This run uses the ASAP7 PDK with modified .lib files. The gates' delay, capacitance and power values were changed, so the results differ from those of the original ASAP7. The other PDK files (.lef, .gds, wire RC) are unchanged.

$ cat src/rtl/pixel_upscale_2x.sv
// rtl/pixel_upscale_2x.sv - 2x nearest-neighbour grayscale upscaler with line buffer and 2-cycle timing pipeline
module pixel_upscale_2x #(
    parameter int SRC_W = 225,
    parameter int SRC_H = 225
) (
    input  logic       clk,
    input  logic       rst_n,
    input  logic       i_vs,
    input  logic       i_hs,
    input  logic       i_de,
    input  logic [7:0] s_data,
    input  logic       s_valid,
    output logic       s_ready,
    output logic       o_vs,
    output logic       o_hs,
    output logic       o_de,
    output logic [7:0] o_pix,
    output logic       o_underflow
);

    localparam int          AW    = (SRC_W > 1) ? $clog2(SRC_W) : 1;
    localparam logic [10:0] X_LIM = 11'(2 * SRC_W);
    localparam logic [10:0] Y_LIM = 11'(2 * SRC_H);

    typedef enum logic {WAIT_VS, ACTIVE} state_t;

    state_t      state_q, state_d;
    logic        vs_prev_q, vs_prev_d;
    logic        de_prev_q, de_prev_d;
    logic [10:0] x_q, x_d;
    logic [10:0] y_q, y_d;
    logic [7:0]  held_q, held_d;
    logic        uf_q, uf_d;

    logic        vs1_q, vs1_d, hs1_q, hs1_d, de1_q, de1_d;
    logic        win1_q, win1_d, odd1_q, odd1_d;
    logic [7:0]  pix1_q, pix1_d;
    logic        vs2_q, vs2_d, hs2_q, hs2_d, de2_q, de2_d;
    logic [7:0]  pix2_q, pix2_d;

    logic [7:0]  lbuf [SRC_W];
    logic [7:0]  rd_q;

    logic        vs_fall, de_fall, in_win, wr_en, rd_en;
    logic [7:0]  pix_in;
    logic [AW-1:0] addr;

    always_comb begin
        vs_fall = vs_prev_q & ~i_vs;
        de_fall = de_prev_q & ~i_de;
        in_win  = (state_q == ACTIVE) && i_de && (x_q < X_LIM) && (y_q < Y_LIM);
        s_ready = in_win & ~x_q[0] & ~y_q[0];
        pix_in  = s_valid ? s_data : 8'd0;
        addr    = x_q[AW:1];
        wr_en   = s_ready;
        rd_en   = in_win & y_q[0];

        state_d = state_q;
        if (state_q == WAIT_VS && vs_fall) begin
            state_d = ACTIVE;
        end

        x_d = x_q;
        y_d = y_q;
        if (vs_fall) begin
            x_d = 11'd0;
            y_d = 11'd0;
        end else begin
            if (state_q == ACTIVE && i_de) begin
                x_d = x_q + 11'd1;
            end else if (de_fall) begin
                x_d = 11'd0;
            end
            if (de_fall) begin
                y_d = y_q + 11'd1;
            end
        end

        // held pixel covers the duplicated odd column on even rows
        held_d    = s_ready ? pix_in : held_q;
        uf_d      = uf_q | (s_ready & ~s_valid);
        vs_prev_d = i_vs;
        de_prev_d = i_de;

        vs1_d  = i_vs;
        hs1_d  = i_hs;
        de1_d  = i_de;
        win1_d = in_win;
        odd1_d = y_q[0];
        pix1_d = held_d;

        vs2_d  = vs1_q;
        hs2_d  = hs1_q;
        de2_d  = de1_q;
        pix2_d = win1_q ? (odd1_q ? rd_q : pix1_q) : 8'd0;
    end

    always_ff @(posedge clk) begin
        if (!rst_n) begin
            state_q   <= WAIT_VS;
            vs_prev_q <= 1'b0;
            de_prev_q <= 1'b0;
            x_q       <= 11'd0;
            y_q       <= 11'd0;
            held_q    <= 8'd0;
            uf_q      <= 1'b0;
            vs1_q     <= 1'b1;
            hs1_q     <= 1'b1;
            de1_q     <= 1'b0;
            win1_q    <= 1'b0;
            odd1_q    <= 1'b0;
            pix1_q    <= 8'd0;
            vs2_q     <= 1'b1;
            hs2_q     <= 1'b1;
            de2_q     <= 1'b0;
            pix2_q    <= 8'd0;
        end else begin
            state_q   <= state_d;
            vs_prev_q <= vs_prev_d;
            de_prev_q <= de_prev_d;
            x_q       <= x_d;
            y_q       <= y_d;
            held_q    <= held_d;
            uf_q      <= uf_d;
            vs1_q     <= vs1_d;
            hs1_q     <= hs1_d;
            de1_q     <= de1_d;
            win1_q    <= win1_d;
            odd1_q    <= odd1_d;
            pix1_q    <= pix1_d;
            vs2_q     <= vs2_d;
            hs2_q     <= hs2_d;
            de2_q     <= de2_d;
            pix2_q    <= pix2_d;
        end
    end

    // line buffer: writes only on even rows, reads only on odd rows
    always_ff @(posedge clk) begin
        if (wr_en) begin
            lbuf[addr] <= pix_in;
        end
        if (rd_en) begin
            rd_q <= lbuf[addr];
        end
    end

    assign o_vs        = vs2_q;
    assign o_hs        = hs2_q;
    assign o_de        = de2_q;
    assign o_pix       = pix2_q;
    assign o_underflow = uf_q;

endmodule

$ cat config.mk
export PLATFORM = asap7
export DESIGN_NAME = pixel_upscale_2x
export DESIGN_NICKNAME = d
export VERILOG_FILES = /design/src/rtl/pixel_upscale_2x.sv
export SDC_FILE = /design/constraint.sdc
export NUM_CORES = 2
export LEC_CHECK = 0
export BC_NLDM_LIB_FILES = /design/modified/asap7sc7p5t_AO_RVT_FF_nldm_211120.lib /design/modified/asap7sc7p5t_INVBUF_RVT_FF_nldm_220122.lib /design/modified/asap7sc7p5t_OA_RVT_FF_nldm_211120.lib /design/modified/asap7sc7p5t_SIMPLE_RVT_FF_nldm_211120.lib /design/modified/asap7sc7p5t_SEQ_RVT_FF_nldm_220123.lib
export BUFFER_PORTS_ARGS = -buffer_cell BUFx4_ASAP7_75t_R
export CAP_MARGIN = 15
export CORE_ASPECT_RATIO = 0.6
export CORE_UTILIZATION = 35
export CORNER = BC
export CTS_BUF_LIST = BUFx2_ASAP7_75t_R BUFx4_ASAP7_75t_R BUFx8_ASAP7_75t_R
export CTS_CLUSTER_SIZE = 16
export DETAILED_ROUTE_END_ITERATION = 12
export GPL_ROUTABILITY_DRIVEN = 1
export PLACE_DENSITY = 0.65
export SYNTH_ARGS = -nofsm -noshare
export SYNTH_HDL_FRONTEND = slang
export SYNTH_SLANG_ARGS = --single-unit
$ cat constraint.sdc
# times in ps, capacitances in fF
create_clock -name clk -period 340 [get_ports clk]
set_clock_uncertainty 15 [all_clocks]
set_input_delay 34 -clock clk [delete_from_list [all_inputs] [get_ports clk]]
set_output_delay 34 -clock clk [all_outputs]
set_load 5 [all_outputs]
$ cat asap7_excerpts/config.mk
# Excerpt of asap7/config.mk
# The design's config.mk overrides what is set with ?=.
export DONT_USE_CELLS          = *x1p*_ASAP7* *xp*_ASAP7*
export DONT_USE_CELLS          += SDF* ICG*
export MIN_ROUTING_LAYER       ?= M2
export MIN_CLK_ROUTING_LAYER   ?= M4
export MAX_ROUTING_LAYER       ?= M7
$ cat asap7_excerpts/tech.lef
# Excerpt of asap7/lef/asap7_tech_1x_201209.lef
LAYER M2
  TYPE ROUTING ;
  DIRECTION HORIZONTAL ;
  WIDTH 0.018 ;
  PITCH 0.045 0.036 ;
END M2
LAYER M3
  TYPE ROUTING ;
  DIRECTION VERTICAL ;
  PITCH 0.036 ;
  WIDTH 0.018 ;
END M3
LAYER M4
  TYPE ROUTING ;
  DIRECTION HORIZONTAL ;
  PITCH 0.048 ;
  WIDTH 0.024 ;
END M4
LAYER M5
  TYPE ROUTING ;
  DIRECTION VERTICAL ;
  PITCH 0.048 ;
  WIDTH 0.024 ;
END M5
LAYER M6
  TYPE ROUTING ;
  DIRECTION HORIZONTAL ;
  PITCH 0.064 ;
  WIDTH 0.032 ;
END M6
LAYER M7
  TYPE ROUTING ;
  DIRECTION VERTICAL ;
  PITCH 0.064 ;
  WIDTH 0.032 ;
  TYPE ROUTING ;
  DIRECTION VERTICAL ;
END M7
# Excerpt of asap7/lef/asap7sc7p5t_28_R_1x_220121a.lef
SITE asap7sc7p5t
  CLASS CORE ;
  SIZE 0.054 BY 0.270 ;
END asap7sc7p5t
$ cat asap7_excerpts/setRC.tcl
# Excerpt of asap7/setRC.tcl
# kohm/um and fF/um, for estimates until the routed wires are extracted.
set_layer_rc -layer M2 -resistance 4.62311E-02 -capacitance 1.84542E-01
set_layer_rc -layer M3 -resistance 3.63251E-02 -capacitance 1.53955E-01
set_layer_rc -layer M4 -resistance 2.03083E-02 -capacitance 1.89434E-01
set_layer_rc -layer M5 -resistance 1.93005E-02 -capacitance 1.71593E-01
set_layer_rc -layer M6 -resistance 1.18619E-02 -capacitance 1.76146E-01
set_layer_rc -layer M7 -resistance 1.25311E-02 -capacitance 1.47030E-01
set_wire_rc -signal -resistance 3.23151E-02 -capacitance 1.73323E-01
set_wire_rc -clock -resistance 5.13971E-02 -capacitance 1.44549E-01
$ cat asap7_excerpts/modified/cells.lib
/* modified .lib: these are not the original PDK's values */
/* An excerpt, not the whole library; the values are the modified ones that the flow read. Cells:
   for some kinds of gate, the type with the most total area after synthesis. Some cells of the
   worst setup path after layout are included. Some of that path's arcs have their delay table, with
   only the index points near the path's slews and loads. Of an arc's conditions, only those that
   set its delay on the path are kept. The other tables are samples, cut to their first index
   points. Units and nominal conditions, the same in each file, are given once. Other cells,
   attributes and tables are omitted. */
/* /design/modified/asap7sc7p5t_AO_RVT_FF_nldm_211120.lib (modified) */
library (asap7sc7p5t_AO_RVT_FF_nldm_211120) {
  delay_model : table_lookup;
  capacitive_load_unit (1,ff);
  leakage_power_unit : "1pW";
  time_unit : "1ps";
  voltage_unit : "1V";
  nom_voltage : 0.77;
  lu_table_template (delay_template_7x7_x1) {
    variable_1 : input_net_transition;
    variable_2 : total_output_net_capacitance;
  }
  power_lut_template (power_template_7x7_x1) {
    variable_1 : input_transition_time;
    variable_2 : total_output_net_capacitance;
  }
  cell (AO21x1_ASAP7_75t_R) {
    area : 0.08748;
    leakage_power () {
      value : 41.8277;
    }
    pin (Y) {
      direction : output;
      function : "(A1 * A2) + (B)";
      timing () {
        related_pin : "A1";
        timing_sense : positive_unate;
        timing_type : combinational;
        cell_rise (delay_template_7x7_x1) {
          index_1 ("5, 10, 20");
          index_2 ("0.72, 1.44, 2.88");
          values ( \
            "14.3974, 17.0535, 21.8108", \
            "15.4226, 18.0829, 22.834", \
            "17.1199, 19.8289, 24.6305" \
          );
        }
      }
      internal_power () {
        related_pin : "B";
        when : "(!A1 * !A2)";
        rise_power (power_template_7x7_x1) {
          index_1 ("5, 10");
          index_2 ("0.72, 1.44, 2.88");
          values ( \
            "0.124563, 0.130423, 0.135505", \
            "0.118582, 0.123404, 0.128664" \
          );
        }
      }
    }
    pin (A1) {
      direction : input;
      capacitance : 0.545607;
    }
    pin (A2) {
      direction : input;
      capacitance : 0.558072;
    }
    pin (B) {
      direction : input;
      capacitance : 0.558327;
    }
  }
}
/* /design/modified/asap7sc7p5t_INVBUF_RVT_FF_nldm_220122.lib (modified) */
library (asap7sc7p5t_INVBUF_RVT_FF_nldm_211120) {
  lu_table_template (delay_template_7x7_x1) {
    variable_1 : input_net_transition;
    variable_2 : total_output_net_capacitance;
  }
  cell (BUFx12f_ASAP7_75t_R) {
    area : 0.26244;
    pin (Y) {
      direction : output;
      function : "A";
      timing () {
        related_pin : "A";
        timing_sense : positive_unate;
        timing_type : combinational;
        cell_fall (delay_template_7x7_x1) {
          index_1 ("10, 20, 40");
          index_2 ("23.04, 46.08, 92.16");
          values ( \
            "21.3207, 27.2779, 38.5715", \
            "24.8176, 30.791, 42.0778", \
            "30.0474, 36.1249, 47.497" \
          );
        }
      }
    }
    pin (A) {
      direction : input;
      capacitance : 2.44564;
    }
  }
  cell (BUFx2_ASAP7_75t_R) {
    area : 0.0729;
    leakage_power () {
      value : 41.7497;
    }
    pin (Y) {
      direction : output;
      function : "A";
    }
    pin (A) {
      direction : input;
      capacitance : 0.542419;
    }
  }
  cell (INVx1_ASAP7_75t_R) {
    area : 0.04374;
    leakage_power () {
      value : 23.4837;
    }
    pin (Y) {
      direction : output;
      function : "!A";
    }
    pin (A) {
      direction : input;
      capacitance : 0.74525;
    }
  }
  cell (INVx4_ASAP7_75t_R) {
    area : 0.08748;
    pin (Y) {
      direction : output;
      function : "!A";
      timing () {
        related_pin : "A";
        timing_sense : negative_unate;
        timing_type : combinational;
        cell_rise (delay_template_7x7_x1) {
          index_1 ("20, 40");
          index_2 ("2.88, 5.76");
          values ( \
            "12.6344, 17.1524", \
            "16.7432, 22.7119" \
          );
        }
      }
    }
    pin (A) {
      direction : input;
      capacitance : 2.8267;
    }
  }
}
/* /design/modified/asap7sc7p5t_OA_RVT_FF_nldm_211120.lib (modified) */
library (asap7sc7p5t_OA_RVT_FF_nldm_211120) {
  lu_table_template (delay_template_7x7_x1) {
    variable_1 : input_net_transition;
    variable_2 : total_output_net_capacitance;
  }
  cell (OA211x2_ASAP7_75t_R) {
    area : 0.11664;
    pin (Y) {
      direction : output;
      function : "(A1 * B * C) + (A2 * B * C)";
      timing () {
        related_pin : "C";
        timing_sense : positive_unate;
        timing_type : combinational;
        when : "(A1 * A2 * B)";
        cell_fall (delay_template_7x7_x1) {
          index_1 ("5, 10, 20, 40");
          index_2 ("1.44, 2.88");
          values ( \
            "34.7439, 38.4616", \
            "36.6984, 40.433", \
            "40.8977, 44.6386", \
            "49.9789, 53.7224" \
          );
        }
      }
    }
    pin (A1) {
      direction : input;
      capacitance : 0.470814;
    }
    pin (A2) {
      direction : input;
      capacitance : 0.496265;
    }
    pin (B) {
      direction : input;
      capacitance : 0.380205;
    }
    pin (C) {
      direction : input;
      capacitance : 0.389117;
    }
  }
  cell (OA21x2_ASAP7_75t_R) {
    area : 0.10206;
    leakage_power () {
      value : 49.7251;
    }
    pin (Y) {
      direction : output;
      function : "(A1 * B) + (A2 * B)";
    }
    pin (A1) {
      direction : input;
      capacitance : 0.537971;
    }
    pin (A2) {
      direction : input;
      capacitance : 0.564186;
    }
    pin (B) {
      direction : input;
      capacitance : 0.553599;
    }
  }
}
/* /design/modified/asap7sc7p5t_SIMPLE_RVT_FF_nldm_211120.lib (modified) */
library (asap7sc7p5t_SIMPLE_RVT_FF_nldm_250407) {
  lu_table_template (delay_template_7x7) {
    variable_1 : input_net_transition;
    variable_2 : total_output_net_capacitance;
  }
  power_lut_template (power_template_7x7) {
    variable_1 : input_transition_time;
    variable_2 : total_output_net_capacitance;
  }
  cell (AND2x2_ASAP7_75t_R) {
    area : 0.08748;
    cell_leakage_power : 52.092;
    leakage_power () {
      value : 52.092;
    }
    pin (Y) {
      direction : output;
      function : "(A * B)";
    }
    pin (A) {
      direction : input;
      capacitance : 0.492008;
    }
    pin (B) {
      direction : input;
      capacitance : 0.502;
    }
  }
  cell (AND4x1_ASAP7_75t_R) {
    area : 0.10206;
    pin (Y) {
      direction : output;
      function : "(A * B * C * D)";
      timing () {
        related_pin : "B";
        timing_sense : positive_unate;
        timing_type : combinational;
        cell_fall (delay_template_7x7) {
          index_1 ("20, 40");
          index_2 ("2.88, 5.76");
          values ( \
            "24.8892, 32.9333", \
            "29.425, 37.55" \
          );
        }
      }
    }
    pin (A) {
      direction : input;
      capacitance : 0.572103;
    }
    pin (B) {
      direction : input;
      capacitance : 0.534057;
    }
    pin (C) {
      direction : input;
      capacitance : 0.532537;
    }
    pin (D) {
      direction : input;
      capacitance : 0.548149;
    }
  }
  cell (NAND2x1_ASAP7_75t_R) {
    area : 0.08748;
    cell_leakage_power : 59.1485;
    leakage_power () {
      value : 59.1485;
    }
    pin (Y) {
      direction : output;
      function : "(!A) + (!B)";
      timing () {
        related_pin : "B";
        timing_sense : negative_unate;
        timing_type : combinational;
        cell_fall (delay_template_7x7) {
          index_1 ("20, 40");
          index_2 ("0.72, 1.44");
          values ( \
            "6.32223, 8.36528", \
            "7.57163, 10.3134" \
          );
        }
      }
      internal_power () {
        related_pin : "B";
        rise_power (power_template_7x7) {
          index_1 ("5, 10");
          index_2 ("0.72, 1.44");
          values ( \
            "0.196834, 0.215203", \
            "0.179524, 0.195461" \
          );
        }
      }
    }
    pin (A) {
      direction : input;
      capacitance : 0.971082;
    }
    pin (B) {
      direction : input;
      capacitance : 0.972495;
    }
  }
  cell (NOR2x1_ASAP7_75t_R) {
    area : 0.08748;
    cell_leakage_power : 31.1936;
    leakage_power () {
      value : 31.1936;
    }
    pin (Y) {
      direction : output;
      function : "(!A * !B)";
      timing () {
        related_pin : "A";
        timing_sense : negative_unate;
        timing_type : combinational;
        cell_rise (delay_template_7x7) {
          index_1 ("5, 10, 20");
          index_2 ("0.72, 1.44, 2.88");
          values ( \
            "8.44325, 10.794, 15.3917", \
            "9.95984, 12.3856, 17.0063", \
            "11.9137, 14.8059, 19.9403" \
          );
        }
      }
    }
    pin (A) {
      direction : input;
      capacitance : 1.32912;
    }
    pin (B) {
      direction : input;
      capacitance : 1.34711;
    }
  }
  cell (OR2x2_ASAP7_75t_R) {
    area : 0.08748;
    cell_leakage_power : 56.6035;
    leakage_power () {
      value : 56.6035;
    }
    pin (Y) {
      direction : output;
      function : "(A) + (B)";
    }
    pin (A) {
      direction : input;
      capacitance : 0.459295;
    }
    pin (B) {
      direction : input;
      capacitance : 0.457634;
    }
  }
  cell (OR5x1_ASAP7_75t_R) {
    area : 0.11664;
    pin (Y) {
      direction : output;
      function : "(A) + (B) + (C) + (D) + (E)";
      timing () {
        related_pin : "C";
        timing_sense : positive_unate;
        timing_type : combinational;
        cell_fall (delay_template_7x7) {
          index_1 ("10, 20, 40");
          index_2 ("2.88, 5.76");
          values ( \
            "50.3221, 61.2811", \
            "52.6306, 63.5912", \
            "56.962, 67.9682" \
          );
        }
      }
    }
    pin (A) {
      direction : input;
      capacitance : 0.453872;
    }
    pin (B) {
      direction : input;
      capacitance : 0.417982;
    }
    pin (C) {
      direction : input;
      capacitance : 0.416379;
    }
    pin (D) {
      direction : input;
      capacitance : 0.416704;
    }
    pin (E) {
      direction : input;
      capacitance : 0.449319;
    }
  }
  cell (XOR2x2_ASAP7_75t_R) {
    area : 0.16038;
    cell_leakage_power : 116.713;
    leakage_power () {
      value : 116.713;
    }
    pin (Y) {
      direction : output;
      function : "(A * !B) + (!A * B)";
      timing () {
        related_pin : "A";
        timing_sense : non_unate;
        timing_type : combinational;
        cell_rise (delay_template_7x7) {
          index_1 ("5, 10, 20");
          index_2 ("1.44, 2.88");
          values ( \
            "19.2461, 21.4001", \
            "20.4687, 22.6261", \
            "22.5949, 24.7541" \
          );
        }
      }
    }
    pin (A) {
      direction : input;
      capacitance : 1.00578;
    }
    pin (B) {
      direction : input;
      capacitance : 1.09256;
    }
  }
}
/* /design/modified/asap7sc7p5t_SEQ_RVT_FF_nldm_220123.lib (modified) */
library (asap7sc7p5t_SEQ_RVT_FF_nldm_220123) {
  lu_table_template (delay_template_7x7) {
    variable_1 : input_net_transition;
    variable_2 : total_output_net_capacitance;
  }
  power_lut_template (passive_power_template_7x1) {
    variable_1 : input_transition_time;
  }
  cell (DFFHQNx1_ASAP7_75t_R) {
    area : 0.2916;
    leakage_power () {
      value : 55.7583;
    }
    pin (QN) {
      direction : output;
      function : "IQN";
    }
    pin (CLK) {
      direction : input;
      capacitance : 0.600311;
      internal_power () {
        when : "(!D * !QN)";
        fall_power (passive_power_template_7x1) {
          index_1 ("5, 10, 20");
          values ( \
            "0.715339, 0.709565, 0.704426" \
          );
        }
      }
    }
    pin (D) {
      direction : input;
      capacitance : 0.714552;
    }
    ff (IQN,IQNN) {
      clocked_on : "CLK";
      next_state : "!D";
    }
  }
  cell (DFFHQNx3_ASAP7_75t_R) {
    area : 0.32076;
    pin (QN) {
      direction : output;
      function : "IQN";
      timing () {
        related_pin : "CLK";
        timing_sense : non_unate;
        timing_type : rising_edge;
        cell_fall (delay_template_7x7) {
          index_1 ("5, 10, 20");
          index_2 ("5.76, 11.52");
          values ( \
            "51.2556, 59.1035", \
            "52.7137, 60.5633", \
            "55.2977, 63.1485" \
          );
        }
      }
    }
    pin (CLK) {
      direction : input;
      capacitance : 0.6005;
    }
    pin (D) {
      direction : input;
      capacitance : 0.714887;
    }
    ff (IQN,IQNN) {
      clocked_on : "CLK";
      next_state : "!D";
    }
  }
}
# results with the modified .lib
# --- Cells and area after synthesis, for the excerpt's cell types ---
synth_cells_by_type:
  columns: ["cell", "n", "total_area_um2"]
  rows:
  - ["DFFHQNx1", 1857, 541.501]
  - ["NAND2x1", 1427, 124.834]
  - ["AO21x1", 1416, 123.872]
  - ["OA21x2", 951, 97.059]
  - ["OA211x2", 725, 84.564]
  - ["NOR2x1", 937, 81.969]
  - ["BUFx2", 700, 51.030]
  - ["INVx1", 764, 33.417]
  - ["AND2x2", 187, 16.359]
  - ["OR2x2", 111, 9.710]
  - ["BUFx12f", 9, 2.362]
  - ["AND4x1", 23, 2.347]
  - ["OR5x1", 8, 0.933]
  - ["XOR2x2", 1, 0.160]
  - ["other types (24)", 823, 101.914]
  - ["all cells", 9939, 1272.032]

# --- Worst setup path after layout, arc by arc ---
# Extracted parasitics: loads include the wires, and delays are computed at the effective capacitance, not at the whole load.
layout_launch:
  kind: "register to register"
  launch_clock_arrival_ps: 116.5
layout_path_arcs:
  columns: ["cell", "arc", "edge_in_out", "wire_delay_in_ps", "input_slew_ps", "output_load_fF", "cell_delay_ps", "out_arrival_ps"]
  rows:
  - ["DFFHQNx3", "CLK -> QN", "rise -> fall", 0.0, 15.0, 7.63, 55.9, 172.4]
  - ["BUFx12f", "A -> Y", "fall -> fall", 1.4, 31.2, 30.80, 25.6, 199.4]
  - ["INVx4", "A -> Y", "fall -> rise", 3.1, 25.4, 5.11, 17.3, 219.7]
  - ["BUFx10", "A -> Y", "rise -> rise", 0.2, 22.0, 35.62, 25.6, 245.5]
  - ["BUFx12f", "A -> Y", "rise -> rise", 16.3, 62.3, 15.06, 26.4, 288.2]
  - ["NAND2x1", "B -> Y", "rise -> fall", 6.1, 25.3, 0.44, 5.8, 300.1]
  - ["OA211x2", "C -> Y", "fall -> fall", 0.0, 7.4, 0.89, 34.2, 334.3]
  - ["OR4x1", "B -> Y", "fall -> fall", 0.1, 12.4, 1.93, 38.1, 372.5]
  - ["AND4x1", "B -> Y", "fall -> fall", 0.6, 21.5, 3.09, 25.5, 398.6]
  - ["OR5x1", "C -> Y", "fall -> fall", 0.9, 22.2, 3.61, 55.4, 454.9]
  - ["OA211x2", "C -> Y", "fall -> fall", 1.2, 36.1, 0.94, 46.9, 502.9]
layout_capture:
  t_arrival_ps: 503.0
  t_required_ps: 438.1
  path_slack_ps: -64.9

# results with the modified .lib
==> flow_summary.toml <==
[timing]
maxSlewViolCount = 0
fmax_mhz = 2470
rsz0062_at_grt = "true"
hold_slack_ps = 18.2
worstMarginPinSlew_ps = 160
finalCritPeriodShare_pct = 119
slew_headroom_pct = 50.1
setup_violations = 1795
hold_viol = 0
layout_min_cycle_time_ps = 405
setup_ws_ps = -64.9

[synthesis]
synth.net_count = 9953
yosysMostFrequentCell = "DFFHQNx1"
synthSimpleGateAreaFrac_pct = 19.8
synth_top_area_share_pct = 42.6
synth-compound-area-share_pct = 28.1
ys_ff_latch = 1857
yosysTopAreaCell = "DFFHQNx1"
synthCells = 9939
ys.flop_type = "DFFHQNx1"
ys_seq_area_share_pct = 42.6
synth.area.top_cells = "DFFHQNx1 43%, NAND2x1 9.8%, AO21x1 9.7%, OA21x2 7.6%, OA211x2 6.6%"
synth_common_cells = "1857 x DFFHQNx1, 1427 x NAND2x1, 1416 x AO21x1"
yosysUniqueCellTypes = 38
syn_area_sq_mm = 0.00127
synthArstFlopShare_pct = 0
syn_area_per_cell_sq_um = 0.128
synth_xor_area_share_pct = 0.0126
yosysWarnings = 1
synth_fa_ha_area_share_pct = 0
synth_comb_area_leader = "compound AO/OA/AOI/OAI gates"

[die]
initial_utilization_pct = 35.2
die_h_um = 48.7
die-area_sq_mm = 0.00389
dieWidth_um = 79.8
rows = 172
fp.coreArea_sq_mm = 0.00361
num_io_pins = 27

[clock_network]
cts_tree = "done"
htree_num_levels = 4
clk_pin_slew_ps = 15
clock_sinks = 1857
root_buffer = "BUFx8"
clk_path_buf_depth = 4
cts_buffers = 219
clk_latency_ps = 120

[routing]
via_per_inst = 8.61
firstDrtPassIters = 5
route.detailed.drc = 0
ant_nets = 0
vias = 92900
routed_wl_mm = 34.6
drt_iter0_drc = 2683
wire_per_inst_um = 3.21

[cells_and_area]
fin_cells = 10800
antenna_cells = 0
area_growth_pct = 7.48
drive_above_1_share_pct = 34.6
nets = 10000

[grt]
grt_max_degree = 55
grt_pass1_vias = 78000
grt_usage_pct = 10.1
grt-ovfl-total = 0
grt_pass1_wl_mm = 48.7

[pwr]
irDropWorstVdd_v = 0.00387
total_power_mw = 15.5
leakage_nw = 550
p_per_area_mw_per_mm2 = 11300

[run]
drv_cap = 0

[placement]
hpwlAfterDp_mm = 23.0
gp_congestion = 0.609
placed_cells = 10300
portBuffers = 26

[setup_path]
cp-end-kind = "flop"
cpPeakStageDelay_ps = 56
worstSetupPathType = "reg2reg"
crit_chain = "BUFx12f, INVx4, BUFx10, BUFx12f, NAND2x1, OA211x2, OR4x1, AND4x1, OR5x1, OA211x2"
worstPathArrival_ps = 503
cp.required_ps = 438
r2r_slack_ps = -65
startpoint_type = "flop"
path_max_fanout = 18
crit_family = "simple AND/OR/NAND/NOR gates"
crit_slowest_cell = "DFFHQNx3"
path_buf_inv = 4

[status]
violations = "setup timing"
status = "finished, violations left"

[worst_hold_path]
hp-class = "in2reg"
-- worst min-delay path, delay by kind of cell --
| family | cells | cell delay, ps |
|---|---|---|
| compound gates | 1 | 31 |
| simple gates | 1 | 26 |
| buf+inv | 4 | 62 |
-- what timing repair did --
action / 4_1_cts / 5_1_grt
pin swaps: 24 / 37
endpoints found under the setup margin: 1789 / 1793
hold buffers: 68 / 1
resized for setup: 118 / 112
setup buffers: 19 / 29
gates cloned: 29 / 21
hold endpoints to repair: 617 / 1
-- power breakdown --
part,switching [mW],internal [mW]
sequential,0.0171,8.07
combinational,0.257,0.149
clock,3.34,3.64
total,3.62,11.9
-- state kept, by name, indices dropped and copies added (netlist names), 8 cells and up --
| signal | cells |
|---|---|
| y_q | 11 |
| lbuf | 1800 |
| o_pix | 8 |
| x_q | 11 |
| pix1_q | 8 |
| rd_q | 8 |
-- stage by stage --
| stage | setup TNS [ps] | area [sq um] | utilization (%) | setup WS [ps] |
|---|---|---|---|---|
| finish | -48140 | 1370 | 37.9 | -64.9 |
| global route | -52025 | 1370 | 37.9 | -67.1 |
| CTS | -46994 | 1360 | 37.6 | -57.7 |
| detailed placement | -44167 | 1290 | 35.7 | -54.5 |
| global placement | -40574 | 1290 | 35.7 | -56.9 |
| floorplan | -1738 | 1290 | - | -7.81 |
-- cell type report --
cell class,instances,area (sq um)
fill,15800,2240
multi-input combinational,6347,620
sequential,1857,542
timing repair buffer,841,101
clock buffer,315,48.3
inverter,766,33.8
tap,605,17.6
clock inverter,59,3.94
timing repair inverter,1,0.0875
-- kinds of logic after synthesis --
| kind of cell | after synthesis |
|---|---|
| compound gates | 3483 |
| xor+xnor | 1 |
| buf+inv | 1759 |
| flops | 1857 |
| simple gates | 2839 |
-- placed cells by master, fill, tap and decap left out, types with 19 or more instances in the layout --
cell,n
AND3x1,63
OA33x2,160
BUFx4f,20
INVx2,47
AND2x4,51
NAND2x2,47
AO21x1,1414
DFFHQNx1,1855
NOR2x2,35
AO221x1,35
BUFx8,222
BUFx3,335
AOI21x1,28
AND2x6,24
OA211x2,725
BUFx12f,45
INVx1,763
BUFx4,123
OA21x2,951
OR3x1,19
BUFx2,70
NAND2x1,1406
OR2x2,111
OAI21x1,91
BUFx6f,340
AO21x2,20
AO32x1,39
AND2x2,136
NOR2x1,902
-- routing by layer --
| layer | global-route usage (%) | vias up | wire length (um) |
|---|---|---|---|
| M7 | 0.0383 | - | 16 |
| M2 | 27.1 | 51400 | 14100 |
| M5 | 1.17 | 28 | 554 |
| M4 | 4.66 | 577 | 5880 |
| M3 | 16.9 | 7387 | 13900 |
| M6 | 0.108 | 4 | 45 |
| M1 | - | 33500 | - |
-- path summary, 6_finish.rpt --
kind / from / end / depth (start not counted)
worst max-delay path: x_q[2] / rd_q[4] / 10
worst min register to register: vs1_q / o_vs / 2
worst max register to register: x_q[2] / rd_q[4] / 10
worst min-delay path: s_data[7] / lbuf[63][7] / 6
Note: power is estimated with default switching activity, not from simulation.
